`config.mk`:
```
export PLATFORM = asap7
export DESIGN_NAME = core_memory_arbiter
export DESIGN_NICKNAME = d
export VERILOG_FILES = /design/src/rtl/core_mem_pkg.sv /design/src/rtl/core_memory_arbiter_fifo.sv /design/src/rtl/core_memory_arbiter.sv
export SDC_FILE = /design/constraint.sdc
export NUM_CORES = 1
export LEC_CHECK = 0
export ABC_AREA = 1
export BUFFER_PORTS_ARGS = -buffer_cell BUFx2_ASAP7_75t_R
export CORE_UTILIZATION = 47
export CORNER = WC
export CTS_CLUSTER_SIZE = 12
export DETAILED_ROUTE_END_ITERATION = 10
export PLACE_DENSITY = 0.85
export SETUP_SLACK_MARGIN = 30.0
export SYNTH_ARGS = -nofsm -noshare
export SYNTH_HDL_FRONTEND = slang
export SYNTH_SLANG_ARGS = --single-unit
```
`constraint.sdc`:
```
# times in ps, capacitances in fF
create_clock -name clk -period 610 [get_ports clk]
set_clock_uncertainty 20 [all_clocks]
set_input_delay 61 -clock clk [delete_from_list [all_inputs] [get_ports clk]]
set_output_delay 61 -clock clk [all_outputs]
set_load 1 [all_outputs]
```
`src/rtl/core_mem_pkg.sv`:
```
// Shared types and helpers for the core memory arbiter and its FIFO.
package core_mem_pkg;

  typedef enum logic {
    ARB_ROUND_ROBIN    = 1'b0,
    ARB_FIXED_PRIORITY = 1'b1
  } arb_mode_e;

  localparam int MEM_ADDR_W = 21;
  localparam int MEM_DATA_W = 64;

  // Default-geometry request record; the arbiter redeclares it at its own widths.
  typedef struct packed {
    logic                  write;
    logic [MEM_ADDR_W-1:0] addr;
    logic [MEM_DATA_W-1:0] wdata;
  } mem_req_t;

  function automatic int port_id_w(input int n);
    return (n > 1) ? $clog2(n) : 1;
  endfunction

endpackage

```
`src/rtl/core_memory_arbiter_fifo.sv`:
```
// In-order FIFO of granted port ids; push and pop in the same cycle are legal even when full.
module port_id_fifo #(
  parameter int DEPTH = 4,
  parameter int WIDTH = 1,
  parameter int CNT_W = $clog2(DEPTH + 1)
) (
  input  logic             clk,
  input  logic             rst_n,
  input  logic             push,
  input  logic [WIDTH-1:0] din,
  input  logic             pop,
  output logic [WIDTH-1:0] dout,
  output logic [CNT_W-1:0] count,
  output logic             empty,
  output logic             full
);

  localparam int PTR_W = (DEPTH > 1) ? $clog2(DEPTH) : 1;

  logic [WIDTH-1:0] mem [DEPTH];
  logic [PTR_W-1:0] wr_ptr;
  logic [PTR_W-1:0] rd_ptr;
  logic             do_push;
  logic             do_pop;

  assign empty   = (count == '0);
  assign full    = (count == CNT_W'(DEPTH));
  assign do_pop  = pop && !empty;
  assign do_push = push && (!full || do_pop);
  assign dout    = mem[rd_ptr];

  always_ff @(posedge clk) begin
    if (do_push) mem[wr_ptr] <= din;
  end

  // Pointers wrap explicitly so non-power-of-two depths work.
  always_ff @(posedge clk or negedge rst_n) begin
    if (!rst_n) begin
      wr_ptr <= '0;
      rd_ptr <= '0;
      count  <= '0;
    end else begin
      if (do_push) wr_ptr <= (wr_ptr == PTR_W'(DEPTH - 1)) ? '0 : wr_ptr + 1'b1;
      if (do_pop)  rd_ptr <= (rd_ptr == PTR_W'(DEPTH - 1)) ? '0 : rd_ptr + 1'b1;
      count <= count + CNT_W'(do_push) - CNT_W'(do_pop);
    end
  end

endmodule

```
`src/rtl/core_memory_arbiter.sv`:
```
// N-port arbiter in front of the single memory bus port: grant, hold one request,
// track in-order outstanding transactions and route each response to its requester.
module core_memory_arbiter
  import core_mem_pkg::*;
#(
  parameter int NUM_PORTS       = 2,
  parameter int ADDR_W          = 21,
  parameter int DATA_W          = 64,
  parameter int MAX_OUTSTANDING = 4,
  parameter int ARB_MODE        = 0
) (
  input  logic                                 clk,
  input  logic                                 rst_n,
  input  logic [NUM_PORTS-1:0]                 req_valid,
  output logic [NUM_PORTS-1:0]                 req_ready,
  input  logic [NUM_PORTS-1:0]                 req_write,
  input  logic [NUM_PORTS*ADDR_W-1:0]          req_addr,
  input  logic [NUM_PORTS*DATA_W-1:0]          req_wdata,
  output logic                                 mem_req_valid,
  input  logic                                 mem_req_ready,
  output logic                                 mem_write,
  output logic [ADDR_W-1:0]                    mem_addr,
  output logic [DATA_W-1:0]                    mem_wdata,
  input  logic                                 mem_rsp_valid,
  input  logic [DATA_W-1:0]                    mem_rdata,
  output logic [NUM_PORTS-1:0]                 rsp_valid,
  output logic [DATA_W-1:0]                    rsp_data,
  output logic [$clog2(MAX_OUTSTANDING+1)-1:0] outstanding,
  output logic                                 err_sticky
);

  localparam int        PORT_ID_W = port_id_w(NUM_PORTS);
  localparam int        CNT_W     = $clog2(MAX_OUTSTANDING + 1);
  localparam arb_mode_e MODE      = arb_mode_e'(ARB_MODE);

  typedef struct packed {
    logic              write;
    logic [ADDR_W-1:0] addr;
    logic [DATA_W-1:0] wdata;
  } req_t;

  logic [PORT_ID_W-1:0] rr_ptr;
  logic [PORT_ID_W-1:0] grant_id;
  logic                 grant_any;
  logic                 can_accept;
  logic                 transfer;
  logic                 pop;
  logic                 fifo_empty;
  logic                 fifo_full;
  logic [PORT_ID_W-1:0] head_id;
  req_t                 req_sel;
  req_t                 req_q;

  assign pop        = mem_rsp_valid && !fifo_empty;
  assign can_accept = (!mem_req_valid || mem_req_ready) && (!fifo_full || pop);

  always_comb begin
    int idx;
    grant_any = 1'b0;
    grant_id  = '0;
    for (int i = 0; i < NUM_PORTS; i++) begin
      idx = (MODE == ARB_ROUND_ROBIN) ? int'(rr_ptr) + i : i;
      if (idx >= NUM_PORTS) idx = idx - NUM_PORTS;
      if (!grant_any && req_valid[idx]) begin
        grant_any = 1'b1;
        grant_id  = PORT_ID_W'(idx);
      end
    end
  end

  // rst_n gates the handshake so nothing is accepted while reset is held.
  assign transfer  = grant_any && can_accept && rst_n;
  assign req_ready = transfer ? (NUM_PORTS'(1) << grant_id) : '0;

  assign req_sel.write = req_write[grant_id];
  assign req_sel.addr  = req_addr[int'(grant_id)*ADDR_W +: ADDR_W];
  assign req_sel.wdata = req_wdata[int'(grant_id)*DATA_W +: DATA_W];

  always_ff @(posedge clk or negedge rst_n) begin
    if (!rst_n) begin
      mem_req_valid <= 1'b0;
      req_q         <= '0;
      rr_ptr        <= '0;
      err_sticky    <= 1'b0;
    end else begin
      if (transfer) begin
        mem_req_valid <= 1'b1;
        req_q         <= req_sel;
        if (MODE == ARB_ROUND_ROBIN)
          rr_ptr <= (grant_id == PORT_ID_W'(NUM_PORTS - 1)) ? '0 : grant_id + 1'b1;
      end else if (mem_req_ready) begin
        mem_req_valid <= 1'b0;
      end
      if (mem_rsp_valid && fifo_empty) err_sticky <= 1'b1;
    end
  end

  assign mem_write = req_q.write;
  assign mem_addr  = req_q.addr;
  assign mem_wdata = req_q.wdata;

  port_id_fifo #(
    .DEPTH (MAX_OUTSTANDING),
    .WIDTH (PORT_ID_W),
    .CNT_W (CNT_W)
  ) u_order_fifo (
    .clk   (clk),
    .rst_n (rst_n),
    .push  (transfer),
    .din   (grant_id),
    .pop   (pop),
    .dout  (head_id),
    .count (outstanding),
    .empty (fifo_empty),
    .full  (fifo_full)
  );

  assign rsp_valid = pop ? (NUM_PORTS'(1) << head_id) : '0;
  assign rsp_data  = mem_rdata;

endmodule

```
`asap7_excerpts/config.mk`:
```
# Excerpt of asap7/config.mk
# The design's config.mk overrides what is set with ?=.
export DONT_USE_CELLS          = *x1p*_ASAP7* *xp*_ASAP7*
export DONT_USE_CELLS          += SDF* ICG*
export IO_PLACER_H             ?= M4
export IO_PLACER_V             ?= M5
export PLACE_DENSITY ?= 0.60
export MIN_ROUTING_LAYER       ?= M2
export MIN_CLK_ROUTING_LAYER   ?= M4
export MAX_ROUTING_LAYER       ?= M7
```
`asap7_excerpts/tech.lef`:
```
# Excerpt of asap7/lef/asap7_tech_1x_201209.lef
LAYER M2
  TYPE ROUTING ;
  DIRECTION HORIZONTAL ;
  WIDTH 0.018 ;
  PITCH 0.045 0.036 ;
END M2
LAYER M3
  TYPE ROUTING ;
  DIRECTION VERTICAL ;
  PITCH 0.036 ;
  WIDTH 0.018 ;
END M3
LAYER M4
  TYPE ROUTING ;
  DIRECTION HORIZONTAL ;
  PITCH 0.048 ;
  WIDTH 0.024 ;
END M4
LAYER M5
  TYPE ROUTING ;
  DIRECTION VERTICAL ;
  PITCH 0.048 ;
  WIDTH 0.024 ;
END M5
LAYER M6
  TYPE ROUTING ;
  DIRECTION HORIZONTAL ;
  PITCH 0.064 ;
  WIDTH 0.032 ;
END M6
LAYER M7
  TYPE ROUTING ;
  DIRECTION VERTICAL ;
  PITCH 0.064 ;
  WIDTH 0.032 ;
  TYPE ROUTING ;
  DIRECTION VERTICAL ;
END M7
# Excerpt of asap7/lef/asap7sc7p5t_28_R_1x_220121a.lef
SITE asap7sc7p5t
  CLASS CORE ;
  SIZE 0.054 BY 0.270 ;
END asap7sc7p5t
```
`asap7_excerpts/setRC.tcl`:
```
# Excerpt of asap7/setRC.tcl
# Resistance in kohm and capacitance in fF, per um of wire. Final timing uses extracted values instead.
set_layer_rc -layer M2 -resistance 4.62311E-02 -capacitance 1.84542E-01
set_layer_rc -layer M3 -resistance 3.63251E-02 -capacitance 1.53955E-01
set_layer_rc -layer M4 -resistance 2.03083E-02 -capacitance 1.89434E-01
set_layer_rc -layer M5 -resistance 1.93005E-02 -capacitance 1.71593E-01
set_layer_rc -layer M6 -resistance 1.18619E-02 -capacitance 1.76146E-01
set_layer_rc -layer M7 -resistance 1.25311E-02 -capacitance 1.47030E-01
set_wire_rc -signal -resistance 3.23151E-02 -capacitance 1.73323E-01
set_wire_rc -clock -resistance 5.13971E-02 -capacitance 1.44549E-01
```
`asap7_excerpts/cells.lib`:
```
/* An excerpt, not the whole library; the values are those that the flow read. Cells: for some kinds
   of gate, the type with the most total area after synthesis of run 1. Some cells of the worst
   setup path after synthesis of run 1 are included. Some of that path's arcs have their delay
   table, with only the index points near the path's slews and loads. Where several tables fit an
   arc's edges, the slowest sets its delay; tables that set no delay on this path are left out.
   Units and nominal conditions, the same in each file, are given once. Other cells, attributes and
   tables are omitted. */
/* asap7/lib/NLDM/asap7sc7p5t_AO_RVT_SS_nldm_211120.lib.gz */
library (asap7sc7p5t_AO_RVT_SS_nldm_211120) {
  delay_model : table_lookup;
  capacitive_load_unit (1,ff);
  leakage_power_unit : "1pW";
  time_unit : "1ps";
  voltage_unit : "1V";
  input_threshold_pct_fall : 50;
  input_threshold_pct_rise : 50;
  nom_temperature : 100;
  nom_voltage : 0.63;
  output_threshold_pct_fall : 50;
  output_threshold_pct_rise : 50;
  slew_lower_threshold_pct_fall : 10;
  slew_lower_threshold_pct_rise : 10;
  slew_upper_threshold_pct_fall : 90;
  slew_upper_threshold_pct_rise : 90;
  operating_conditions (PVT_0P63V_100C) {
    process : 1;
    temperature : 100;
    voltage : 0.63;
  }
  cell (AOI21x1_ASAP7_75t_R) {
    area : 0.11664;
    leakage_power () {
      value : 1808.77;
    }
    pin (Y) {
      direction : output;
      function : "(!A1 * !B) + (!A2 * !B)";
      max_capacitance : 23.04;
    }
    pin (A1) {
      direction : input;
      capacitance : 1.02945;
    }
    pin (A2) {
      direction : input;
      capacitance : 0.885352;
    }
    pin (B) {
      direction : input;
      capacitance : 1.06635;
    }
  }
}
/* asap7/lib/NLDM/asap7sc7p5t_INVBUF_RVT_SS_nldm_220122.lib.gz */
library (asap7sc7p5t_INVBUF_RVT_SS_nldm_211120) {
  lu_table_template (delay_template_7x7_x1) {
    variable_1 : input_net_transition;
    variable_2 : total_output_net_capacitance;
  }
  cell (BUFx6f_ASAP7_75t_R) {
    area : 0.1458;
    pin (Y) {
      direction : output;
      function : "A";
      max_capacitance : 184.32;
      timing () {
        related_pin : "A";
        timing_sense : positive_unate;
        timing_type : combinational;
        cell_fall (delay_template_7x7_x1) {
          index_1 ("10, 20, 40");
          index_2 ("2.88, 5.76, 11.52");
          values ( \
            "25.3251, 28.6431, 34.2268", \
            "28.8082, 32.1925, 37.8381", \
            "35.6888, 39.0962, 44.7122" \
          );
        }
      }
    }
    pin (A) {
      direction : input;
      capacitance : 1.11924;
    }
  }
  cell (INVx1_ASAP7_75t_R) {
    area : 0.04374;
    pin (Y) {
      direction : output;
      function : "!A";
      max_capacitance : 46.08;
      timing () {
        related_pin : "A";
        timing_sense : negative_unate;
        timing_type : combinational;
        cell_rise (delay_template_7x7_x1) {
          index_1 ("10, 20");
          index_2 ("0.72, 1.44");
          values ( \
            "11.7055, 16.4251", \
            "15.21, 20.0288" \
          );
        }
      }
    }
    pin (A) {
      direction : input;
      capacitance : 0.578766;
    }
  }
}
/* asap7/lib/NLDM/asap7sc7p5t_OA_RVT_SS_nldm_211120.lib.gz */
library (asap7sc7p5t_OA_RVT_SS_nldm_211120) {
  cell (OAI21x1_ASAP7_75t_R) {
    area : 0.11664;
    leakage_power () {
      value : 1909.21;
    }
    pin (Y) {
      direction : output;
      function : "(!A1 * !A2) + (!B)";
      max_capacitance : 46.08;
    }
    pin (A1) {
      direction : input;
      capacitance : 1.02824;
    }
    pin (A2) {
      direction : input;
      capacitance : 0.874367;
    }
    pin (B) {
      direction : input;
      capacitance : 1.16756;
    }
  }
}
/* asap7/lib/NLDM/asap7sc7p5t_SEQ_RVT_SS_nldm_220123.lib */
library (asap7sc7p5t_SEQ_RVT_SS_nldm_220123) {
  lu_table_template (delay_template_7x7) {
    variable_1 : input_net_transition;
    variable_2 : total_output_net_capacitance;
  }
  cell (DFFASRHQNx1_ASAP7_75t_R) {
    area : 0.37908;
    leakage_power () {
      value : 4004.39;
    }
    pin (QN) {
      direction : output;
      function : "IQN";
      max_capacitance : 46.08;
      timing () {
        related_pin : "CLK";
        timing_sense : non_unate;
        timing_type : rising_edge;
        cell_fall (delay_template_7x7) {
          index_1 ("5, 10");
          index_2 ("2.88, 5.76, 11.52");
          values ( \
            "103.894, 124.444, 157.11", \
            "105.75, 126.286, 158.988" \
          );
        }
      }
    }
    pin (CLK) {
      direction : input;
      capacitance : 0.433982;
    }
    pin (D) {
      direction : input;
      capacitance : 0.527811;
    }
    pin (RESETN) {
      direction : input;
      capacitance : 0.704025;
    }
    pin (SETN) {
      direction : input;
      capacitance : 1.02641;
    }
    ff (IQN,IQNN) {
      clear : "!SETN";
      clocked_on : "CLK";
      next_state : "!D";
      preset : "!RESETN";
    }
  }
}
/* asap7/lib/NLDM/asap7sc7p5t_SIMPLE_RVT_SS_nldm_211120.lib.gz */
library (asap7sc7p5t_SIMPLE_RVT_SS_nldm_211120) {
  lu_table_template (delay_template_7x7_x1) {
    variable_1 : input_net_transition;
    variable_2 : total_output_net_capacitance;
  }
  cell (NAND2x1_ASAP7_75t_R) {
    area : 0.08748;
    pin (Y) {
      direction : output;
      function : "(!A) + (!B)";
      max_capacitance : 46.08;
      timing () {
        related_pin : "B";
        timing_sense : negative_unate;
        timing_type : combinational;
        cell_rise (delay_template_7x7_x1) {
          index_1 ("5, 10, 20, 40");
          index_2 ("2.88, 5.76");
          values ( \
            "26.6898, 45.2205", \
            "28.3629, 46.9443", \
            "31.8669, 50.5575", \
            "39.2225, 57.8283" \
          );
        }
      }
    }
    pin (A) {
      direction : input;
      capacitance : 0.924899;
    }
    pin (B) {
      direction : input;
      capacitance : 0.924444;
    }
  }
  cell (XOR2x2_ASAP7_75t_R) {
    area : 0.16038;
    pin (Y) {
      direction : output;
      function : "(A * !B) + (!A * B)";
      max_capacitance : 92.16;
      timing () {
        related_pin : "B";
        timing_sense : positive_unate;
        timing_type : combinational;
        when : "!A";
        cell_fall (delay_template_7x7_x1) {
          index_1 ("40, 80");
          index_2 ("1.44, 2.88");
          values ( \
            "48.8182, 54.4002", \
            "57.4808, 63.1645" \
          );
        }
      }
    }
    pin (A) {
      direction : input;
      capacitance : 0.847255;
    }
    pin (B) {
      direction : input;
      capacitance : 0.901156;
    }
  }
}
```
## The excerpt's cells in the synthesized netlist of run 1

Cells by type:

| cell type | number | area of all instances (um2) |
|---|---|---|
| DFFASRHQNx1 | 96 | 36.392 |
| OAI21x1 | 94 | 10.964 |
| AOI21x1 | 87 | 10.148 |
| NAND2x1 | 101 | 8.835 |
| INVx1 | 101 | 4.418 |
| XOR2x2 | 6 | 0.962 |
| BUFx6f | 1 | 0.146 |
| types not in the excerpt (18) | 227 | 21.156 |
| total | 713 | 93.020 |

## Worst setup path after synthesis of run 1, arc by arc

OpenSTA, ideal clock, no wires.

- Path type: reg2reg
- Clock arrival at the launching flip-flop: 0.0 ps

Arc by arc:

| cell type | pins | edge in and out | slew at the input (ps) | output load (fF) | cell delay (ps) | output arrival (ps) |
|---|---|---|---|---|---|---|
| DFFASRHQNx1 | CLK->QN | rise->fall | 0.0 | 3.59 | 107.1 | 107.1 |
| AND2x2 | B->Y | fall->fall | 66.8 | 1.85 | 49.8 | 156.9 |
| NAND2x1 | B->Y | fall->rise | 19.1 | 3.95 | 38.5 | 195.4 |
| NAND2x2 | A->Y | rise->fall | 68.0 | 3.29 | 27.8 | 223.2 |
| BUFx6f | A->Y | fall->fall | 28.2 | 6.89 | 36.1 | 259.3 |
| INVx1 | A->Y | fall->rise | 19.1 | 1.35 | 19.1 | 278.4 |
| AND2x2 | A->Y | rise->rise | 24.7 | 1.39 | 33.3 | 311.7 |
| FAx1 | CI->CON | rise->fall | 18.6 | 0.89 | 26.0 | 337.7 |
| XOR2x2 | B->Y | fall->fall | 45.1 | 0.85 | 47.6 | 385.3 |
| XOR2x2 | A->Y | fall->rise | 17.1 | 0.53 | 47.7 | 433.1 |

- Arrival: 433.1 ps
- Data required time: 555.4 ps
- Setup slack: 122.3 ps

==> qor.csv, run 1 <==
stage,metric,value,unit
floorplanning,core_area,193.3,µm²
routing,vias_per_cell,6.312,
synth,syn_area_per_cell,0.1305,µm²
global_route,use_m3,23.47,%
routing,vias,8547,
timing,whs,8.698,ps
global_route,grtUsageTotal,11.75,%
critical_path,cp.arrival,599,ps
critical_path,crit_chain,AND2x2 > NAND2x1 > NAND2x2 > BUFx6f > NAND2x1 > OAI21x1,
clock_network,worstSkewPairLatency,94,ps
global_route,grt_pass1_wl,3934,µm
critical_path,crit_top_cell,NAND2x1,
timing,final_max_slew_viol_count,0,
global_route,grt_max_degree,87,
synth,synth-seq-cells,100,
final_layout,area_growth_syn_to_layout,41.60,%
final_layout,final_nets,1492,
synth,synthSimpleGateAreaFrac,19.47,%
routing,drt-total-wl,2557,µm
critical_path,required,650,ps
place,io_buffers,272,
floorplanning,pin_count,401,
routing,drtPass1Iterations,4,
synth,ys.warnings.count,1,
final_layout,fillers,851,
global_route,m4_usage,3.720,%
final_layout,n_antenna_cell,0,
clock_network,cts_setup_buffers,0,
timing,setup_tns,0,ps
power,leakage,1250,nW
timing,period_share,91.67,%
timing,rsz0062_at_grt,false,
critical_path,cpMaxStageDelayCell,DFFASRHQNx1,
timing,hold_viol,0,
timing,post-route-min-period,559.2,ps
synth,synth_compound_area_share,23.17,%
synth,syn_area,93.02,µm²
synth,syn-instance-count,713,
routing,drt_drc_violations_left,0,
power,ir_worst_vdd,2.376,mV
floorplanning,dieArea,258.2,µm²
timing,setup_viol,0,
critical_path,crit_type,reg -> reg,
timing,worst_slew_pin_slew,319.6,ps
final_layout,drive_gt1_share,45.61,%
timing,max_freq,1788,MHz
global_route,global_route.usage.m2,23.23,%
floorplanning,die_h,16.07,µm
synth,synth_top_area_cell,DFFASRHQNx1,
power,power.density,5078,nW/µm²
routing,wl_per_cell,1.888,µm
floorplanning,start_util,48.11,%
synth,synth.top_cell.area_share,39.12,%
timing,relSlewSlack,0.1300,%
global_route,grt_overflow,0,
clock_network,clk_pin_slew_worst_paths,40,ps
clock_network,cts_root_buffer,BUFx4,
min_path,hold_class,in -> async,
global_route,grt_busiest_layer,M3,
routing,drtIter0Drc,260,
critical_path,start_kind,flip-flop,
clock_network,cts_sinks,100,
critical_path,cp_max_fo,77,
clock_network,numCtsBuffers,9,
synth,synth_fa_ha_area_share,0.2194,%
floorplanning,rows,51,
synth,yosys-top-cells-area,"DFFASRHQNx1 (39%), OAI21x1 (12%), AOI21x1 (11%)",
synth,ys_seq_area_share,40.38,%
flow_run,drv_cap,0,
critical_path,slowest_delay,117,ps
clock_network,clk_path_buf_depth,2,
synth,synth_xor_area_share,1.223,%
clock_network,h-tree-depth,3,
clock_network,cts_tree,built,
place,dp_hpwl,1668,µm
critical_path,end_kind,flip-flop,
routing,final_antenna_net_count,0,
synth,synth_comb_area_leader,compound AO/OA/AOI/OAI gates,
synth,synth.distinct_cells,25,
place,place_congestion,0.5748,
global_route,grt_pass1_vias,8107,
floorplanning,die_w,16.07,µm
run_status,status,"complete, no violations",
-- power breakdown --
part | internal, W | leakage [nW] | switching (W)
Combinational | 0.000163 | 995 | 0.000189
Sequential | 0.000216 | 233 | 0.0000232
Clock | 0.0000288 | 22.2 | 0.0000475
-- final cells by class --
type | count | area, µm² | area share, %
tie | 96 | 4.199 | 3.188
tap | 102 | 2.974 | 2.258
clock buffer | 12 | 1.239 | 0.9409
sequential | 100 | 37.56 | 28.51
timing repair buffer | 544 | 40.12 | 30.46
clock inverter | 2 | 0.1458 | 0.1107
inverter | 101 | 4.418 | 3.354
multi-input combinational | 397 | 41.06 | 31.17
-- cells by family after synthesis --
kind of cell	Yosys count
other	1
adder cells (fa/ha/maj)	1
XOR/XNOR	7
flip-flops	100
AND/OR/NAND/NOR	204
AO/OA/AOI/OAI	185
buffers and inverters	215
-- cell usage in the layout, fill, tap and decap left out, types with 2 or more instances in the layout --
master	instances
BUFx6f	4
BUFx5	2
XOR2x2	6
NOR2x1	7
AOI21x1	87
INVx1	101
BUFx2	535
AND3x1	88
BUFx4	10
AND2x2	2
OR3x1	2
NAND2x1	100
NAND2x2	2
INVx3	2
DFFHQNx1	4
DFFASRHQNx1	96
TIEHIx1	96
NAND3x1	2
OA21x2	2
BUFx3	4
OAI21x1	94
-- routing by layer --
layer	wire (µm)	share of wire (%)
M7	0	0
M6	25	0.98
M5	238	9.3
M4	302	12
M3	1245	49
M2	744	29
-- state kept, by name, summed over array words and instances (netlist names) --
name and cells:
mem_wdata 64, mem_addr 21, u_order_fifo.mem 4, u_order_fifo.count 3, mem_write 1, mem_req_valid 1
u_order_fifo.wr_ptr 2, err_sticky 1, rr_ptr 1, u_order_fifo.rd_ptr 2
-- repair_timing --
item / 4_1_cts / 5_1_grt
gates resized for setup: 0 / 1
endpoints found under the setup margin: 0 / 1
hold buffers: 221 / 38
endpoints found under the hold margin: 102 / 15
-- worst max-delay path, delay by kind of cell, from the launching register on --
kind	cells	cell delay, ps
and+or+nand+nor	4	191
DFF	1	117
buffers and inverters	1	99
AOI/OAI and AO/OA	1	22
-- worst paths after layout --
path / startpoint / to / slack [ps] / depth (start not counted)
worst max-delay path: u_order_fifo.count[1]$_DFF_PN0_ / mem_wdata[51]$_DFFE_PN0P_ / 51 / 6
max in group asynchronous: rst_n / mem_wdata[57]$_DFFE_PN0P_ / 470 / 3
worst min-delay path: rst_n / mem_addr[18]$_DFFE_PN0P_ / 9 / 3
worst min register to register: err_sticky$_DFFE_PN0P_ / err_sticky$_DFFE_PN0P_ / 61 / 1
worst max register to register: u_order_fifo.count[1]$_DFF_PN0_ / mem_wdata[51]$_DFFE_PN0P_ / 51 / 6
min in group clk: req_addr[21] / mem_addr[0]$_DFFE_PN0P_ / 10 / 5
-- synth_stat cells --
cell and count:
XOR2x2 6, BUFx3 12, NAND3x1 2, OR3x1 2, AOI21x1 87, DFFASRHQNx1 96, XOR2x1 1, AND2x2 2
BUFx4f 7, OAI21x1 94, AOI22x1 1, NOR2x1 7, AND3x1 88, AO21x1 1, NAND2x2 1, NAND2x1 101
DFFHQNx1 4, BUFx2 88, OA21x2 2, INVx1 101, FAx1 1, TIEHIx1 1, BUFx12f 6, BUFx6f 1
NOR2x2 1
-- through the flow --
step | utilization (%) | setup slack [ps] | std cells | power, W | cell area (µm²)
floorplan | - | 122.3 | 808 | 0.0004778 | 97.18
global placement | 57.62 | 98.31 | 1081 | 0.0005555 | 111.4
detailed placement | 57.62 | 86.89 | 1081 | 0.0005601 | 111.4
CTS | 66.67 | 54.39 | 1316 | 0.0006623 | 128.9
global route | 68.13 | 49.05 | 1354 | 0.0006944 | 131.7
finish | 68.13 | 50.83 | 1354 | 0.0006688 | 131.7
No activity file was read; power rests on OpenSTA's default activity.
==> run 2, diff against run 1 <==
--- a/config.mk
+++ b/config.mk
@@ -12,6 +12,8 @@
 export CTS_CLUSTER_SIZE = 12
 export DETAILED_ROUTE_END_ITERATION = 10
+export GPL_ROUTABILITY_DRIVEN = 0
 export PLACE_DENSITY = 0.85
 export SETUP_SLACK_MARGIN = 30.0
+export SLEW_MARGIN = 40
 export SYNTH_ARGS = -nofsm -noshare
 export SYNTH_HDL_FRONTEND = slang
--- a/constraint.sdc
+++ b/constraint.sdc
@@ -4,3 +4,3 @@
 set_input_delay 61 -clock clk [delete_from_list [all_inputs] [get_ports clk]]
 set_output_delay 61 -clock clk [all_outputs]
-set_load 1 [all_outputs]
+set_load 5 [all_outputs]
==> run 2 against run 1 <==
Total power up 15%; register-to-register slack better by 9.5 ps; count of clock-buffer cells in the layout down 2; core utilization increased by 1.9 points; worst setup slack gained 9.5 ps; fmax up 1.7%; via count grew 0.19%; routed wire length grew 4.5%; critical path type unchanged; critical endpoint is now mem_wdata[54]$_DFFE_PN0P_; highest routed layer unchanged.
==> qor.csv, run 2 (synthesis results as in run 1) <==
stage,metric,value,unit
clock_network,numCtsBuffers,9,
global_route,grt_max_degree,87,
routing,final_antenna_net_count,0,
routing,drtIter0Drc,224,
flow_run,drv_cap,0,
clock_network,clk_pin_slew_worst_paths,50,ps
clock_network,h-tree-depth,3,
critical_path,rr_startpoint,u_order_fifo.count[1]$_DFF_PN0_,
power,power.density,5697,nW/µm²
floorplanning,dieArea,258.2,µm²
floorplanning,die_h,16.07,µm
critical_path,r2r_cells,8,
global_route,grt_pass1_wl,3978,µm
routing,drt_drc_violations_left,0,
critical_path,crit_type,reg -> reg,
timing,worst_slew_pin_slew,167.1,ps
global_route,global_route.usage.m2,23.60,%
timing,period_share,90.11,%
min_path,min_to,mem_wdata[29]$_DFFE_PN0P_,
critical_path,cp.arrival,600,ps
timing,setup_viol,0,
critical_path,start_kind,flip-flop,
critical_path,cp_max_fo,36,
global_route,m4_usage,4.232,%
final_layout,area_growth_syn_to_layout,45.52,%
routing,drtPass1Iterations,3,
clock_network,cts_tree,built,
critical_path,end_kind,flip-flop,
floorplanning,die_w,16.07,µm
final_layout,layout_commonest_cell,BUFx2,
place,dp_hpwl,1700,µm
clock_network,cts_sinks,100,
place,io_buffers,272,
clock_network,cts_resized,0,
timing,max_freq,1819,MHz
floorplanning,pin_count,401,
global_route,grt_busiest_layer,M3,
final_layout,largest_reg_flops,64,
global_route,grt_pass1_vias,8156,
timing,hold_viol,0,
clock_network,clk_path_buf_depth,2,
clock_network,worstSkewPairLatency,99,ps
clock_network,cts_root_buffer,BUFx4,
min_path,hold_class,in -> reg,
timing,setup_tns,0,ps
timing,post-route-min-period,549.7,ps
routing,drt-total-wl,2673,µm
floorplanning,start_util,48.11,%
routing,vias_per_cell,6.255,
floorplanning,rows,51,
global_route,grtUsageTotal,11.89,%
run_status,status,"complete, no violations",
final_layout,fin_util,70.02,%
critical_path,r2r_setup_slack,60,ps
min_path,holdPathStages,5,
final_layout,drive_gt1_share,46.17,%
global_route,use_m3,23.92,%
final_layout,layout_common_cells,"BUFx2 (536), INVx1 (101), NAND2x1 (101), DFFASRHQNx1 (96), TIEHIx1 (96)",
timing,relSlewSlack,47.78,%
routing,vias,8563,
critical_path,required,660,ps
routing,wl_per_cell,1.953,µm
global_route,grt_overflow,0,
final_layout,final_nets,1505,
min_path,min_from,req_wdata[93],
critical_path,rr_endpoint,mem_wdata[54]$_DFFE_PN0P_,
final_layout,fillers,819,
timing,final_max_slew_viol_count,0,
final_layout,n_antenna_cell,0,
timing,rsz0062_at_grt,false,
power,ir_worst_vdd,2.367,mV
floorplanning,core_area,193.3,µm²
power,leakage,1325,nW
==> run 2: how the worst max path moves through the flow <==
stage,endpoint,cells past startpoint,slack [ps],from
2_1_floorplan,u_order_fifo.count[2]$_DFF_PN0_,9,122,u_order_fifo.count[1]$_DFF_PN0_
3_3_place_gp,u_order_fifo.count[2]$_DFF_PN0_,9,106,rst_n
3_5_place_dp,u_order_fifo.count[2]$_DFF_PN0_,8,98,u_order_fifo.count[1]$_DFF_PN0_
4_1_cts,req_ready[1],5,68,u_order_fifo.count[1]$_DFF_PN0_
5_1_grt,req_ready[1],5,40,u_order_fifo.count[1]$_DFF_PN0_
6_report,mem_wdata[54]$_DFFE_PN0P_,8,60,u_order_fifo.count[1]$_DFF_PN0_
==> run 2: final cells by class <==
| cell class | count | area (µm²) | area share [%] |
|---|---|---|---|
| repair buffers | 557 | 43.35 | 32.02 |
| flip-flops and latches | 100 | 37.56 | 27.75 |
| well taps | 102 | 2.974 | 2.197 |
| clock inverters | 6 | 0.7727 | 0.5709 |
| tie cells | 96 | 4.199 | 3.102 |
| clock buffers | 10 | 1.094 | 0.8078 |
| inverters | 101 | 4.418 | 3.264 |
| multi-input cells | 397 | 41.00 | 30.29 |
==> run 2: routing by layer <==
layer	part of all wire, %	wire, µm
M4	12	330
M3	49	1317
M5	9.1	242
M7	0	0
M2	28	757
M6	0.94	25
==> run 2: worst max-delay path: stages, from the launching register on <==
cell and delay, ps:
DFFASRHQNx1 120, AND2x2 51, NAND2x1 30, NAND2x2 61, BUFx8 64, BUFx24 45
BUFx16f 55, NAND2x1 26, OAI21x1 16
==> run 2: through the flow <==
| stage | setup WS (ps) | hold WS (ps) | area [µm²] | power [W] | instances |
|---|---|---|---|---|---|
| 2_1_floorplan | 122.3 | 12.75 | 97.18 | 0.0005668 | 808 |
| 3_3_place_gp | 106.1 | 61.37 | 111.2 | 0.0006365 | 1080 |
| 3_5_place_dp | 97.50 | 64.59 | 112.4 | 0.0006452 | 1084 |
| 4_1_cts | 68.34 | -31.55 | 130.4 | 0.0007555 | 1322 |
| 5_1_grt | 39.62 | 1.061 | 135.4 | 0.0007978 | 1369 |
| 6_report | 60.33 | 6.110 | 135.4 | 0.0007712 | 1369 |
==> run 2: report_power, final <==
group | leakage, nW | internal (W) | total, W | switching (W)
Combinational | 1060 | 0.000172 | 0.000447 | 0.000274
Clock | 27.5 | 0.0000300 | 0.0000846 | 0.0000546
Sequential | 233 | 0.000216 | 0.000239 | 0.0000234
Total | 1320 | 0.000418 | 0.000771 | 0.000352
==> run 2: what timing repair did <==
action	in CTS	in global routing
hold endpoints to repair	110	15
endpoints found under the setup margin	0	0
hold buffers	222	41
setup buffers	0	0
==> run 3, diff against run 2 <==
Settings changed: HOLD_SLACK_MARGIN from default to 8.0.
==> run 3 against run 2 <==
Total power up 5.5%; routed wire length up 5.9%; sequential power about the same; worst setup slack worse by 13 ps; register-to-register slack worse by 13 ps; count of clock-buffer cells in the layout unchanged; non-clock buffer count up 76; sequential cell count unchanged; largest cell class unchanged; largest power group unchanged; highest routed layer unchanged.
==> qor.csv, run 3 (synthesis results as in run 1) <==
stage,metric,value,unit
critical_path,crit_type,reg -> reg,
clock_network,h-tree-depth,3,
power,power.share.combinational,60.1,%
routing,drt_drc_violations_left,0,
critical_path,required,663,ps
critical_path,crit_top_cell,NAND2x1,
critical_path,cp_max_fo,36,
timing,setup_slack,47.61,ps
power,swShare,44.91,%
floorplanning,pin_count,401,
critical_path,crit_family,buffers and inverters,
critical_path,cp.depth,9,
power,leakage,1413,nW
floorplanning,dieArea,258.2,µm²
timing,setup_viol,0,
place,dp_slack,97.50,ps
critical_path,crit_chain,AND2x2 > NAND2x1 > NAND2x2 > BUFx8 > BUFx24 > BUFx16f > NAND2x1 > OAI21x1 > BUFx2,
power,power.density,5775,nW/µm²
clock_network,cts_sinks,100,
critical_path,cp.arrival,615,ps
final_layout,final_nets,1581,
power,ir_worst_vdd,2.626,mV
final_layout,drive_gt1_share,49.22,%
clock_network,clk_pin_slew_worst_paths,47,ps
timing,hold_viol,0,
critical_path,crit_buf_inv,4,
clock_network,worstSkewPairLatency,98,ps
flow_run,drv_cap,0,
final_layout,n_antenna_cell,0,
critical_path,cp-endpoint,mem_wdata[55]$_DFFE_PN0P_,
power,p_total,0.0008137,W
min_path,holdPathStages,5,
routing,drtPass1Iterations,4,
place,io_buffers,272,
critical_path,rr_startpoint,u_order_fifo.count[1]$_DFF_PN0_,
routing,drt-total-wl,2832,µm
routing,vias_per_cell,6.296,
power,p_switching,0.0003654,W
routing,m3WireLength,1436,µm
routing,vias,9098,
clock_network,cts_tree,built,
critical_path,end_kind,flip-flop,
critical_path,r2r_setup_slack,48,ps
place,dp_hpwl,1700,µm
floorplanning,core_area,193.3,µm²
floorplanning,rows,51,
final_layout,largest_reg_flops,64,
timing,post-route-min-period,562.4,ps
timing,final_max_slew_viol_count,0,
final_layout,layout_commonest_cell,BUFx2,
routing,final_antenna_net_count,0,
critical_path,critPathLaunch,u_order_fifo.count[1]$_DFF_PN0_,
routing,wl_per_cell,1.960,µm
clock_network,cts_root_buffer,BUFx4,
critical_path,r2r_cells,9,
timing,max_freq,1778,MHz
routing,route.m4.wl,342,µm
global_route,grt_pass1_vias,8105,
timing,rsz0062_at_grt,false,
critical_path,rr_endpoint,mem_wdata[55]$_DFFE_PN0P_,
min_path,hold_class,in -> reg,
power,p_clk_share,10.5,%
global_route,grt_pass1_wl,3931,µm
floorplanning,start_util,48.11,%
routing,m2_length,784,µm
power,p_int,0.0004468,W
critical_path,start_kind,flip-flop,
global_route,grt_overflow,0,
final_layout,area_growth_syn_to_layout,51.47,%
clock_network,numCtsBuffers,9,
final_layout,layout_common_cells,"BUFx2 (612), INVx1 (101), NAND2x1 (101), DFFASRHQNx1 (96), TIEHIx1 (96)",
timing,setup_tns,0,ps
critical_path,cpMaxStageDelayCell,DFFASRHQNx1,
timing,worst_slew_pin_slew,181.2,ps
routing,drtIter0Drc,231,
timing,relSlewSlack,43.39,%
timing,whs,13.45,ps
timing,period_share,92.20,%
min_path,min_from,req_addr[38],
floorplanning,die_h,16.07,µm
power,p_seq_share,29.5,%
global_route,grtUsageTotal,11.73,%
run_status,status,"complete, no violations",
critical_path,slowest_delay,120,ps
global_route,grt_max_degree,87,
clock_network,clk_path_buf_depth,2,
floorplanning,die_w,16.07,µm
-- run 3: timing repair --
action | in CTS | in global routing
setup buffers | 0 | 0
gates resized for setup | 0 | 0
hold buffers | 224 | 115
endpoints found under the hold margin | 111 | 34
-- run 3: final cells by class --
cell class,count,area (µm²)
clock buffers,10,1.094
clock inverters,6,0.7727
flip-flops and latches,100,37.56
inverters,101,4.418
well taps,102,2.974
repair buffers,633,48.89
multi-input cells,397,41.00
tie cells,96,4.199
fillers,756,52.43
-- run 3: worst min-delay path by stage --
stage | end | slack (ps)
2_1_floorplan | err_sticky$_DFFE_PN0P_ | 13
5_1_grt | mem_addr[17]$_DFFE_PN0P_ | 8
6_report | mem_addr[17]$_DFFE_PN0P_ | 13
3_5_place_dp | mem_addr[18]$_DFFE_PN0P_ | 65
3_3_place_gp | err_sticky$_DFFE_PN0P_ | 61
4_1_cts | mem_wdata[19]$_DFFE_PN0P_ | -33
-- run 3: routing by layer --
| layer | part of all wire [%] | GRT usage, % | vias to the layer above |
|---|---|---|---|
| M7 | 0 | 0 | - |
| M3 | 51 | 23.45 | 758 |
| M6 | 0.88 | 1.143 | 0 |
| M2 | 28 | 23.28 | 4667 |
| M5 | 8.6 | 6.096 | 38 |
| M1 | - | - | 3354 |
| M4 | 12 | 4.277 | 281 |
-- run 3: stage by stage --
| step | instance area (µm²) | cells | utilization [%] |
|---|---|---|---|
| CTS | 130.6 | 1324 | 67.53 |
| detailed placement | 112.4 | 1084 | 58.12 |
| floorplan | 97.18 | 808 | - |
| finish | 140.9 | 1445 | 72.88 |
| global route | 140.9 | 1445 | 72.88 |
| global placement | 111.2 | 1080 | 57.53 |
-- run 3: worst register-to-register path: stages, from the launching register on --
cell and delay, ps:
DFFASRHQNx1 120, AND2x2 51, NAND2x1 31, NAND2x2 60, BUFx8 67, BUFx24 49, BUFx16f 51, NAND2x1 39
OAI21x1 16, BUFx2 32
-- run 3: power groups by stage --
stage / sequential (W) / combinational, W / clock [W]
2_1_floorplan: 0.000239 / 0.000328 / 0
3_3_place_gp: 0.000242 / 0.000394 / 0
3_5_place_dp: 0.000243 / 0.000402 / 0
4_1_cts: 0.000239 / 0.000451 / 0.0000859
5_1_grt: 0.000242 / 0.000508 / 0.0000904
6_report: 0.000240 / 0.000489 / 0.0000852
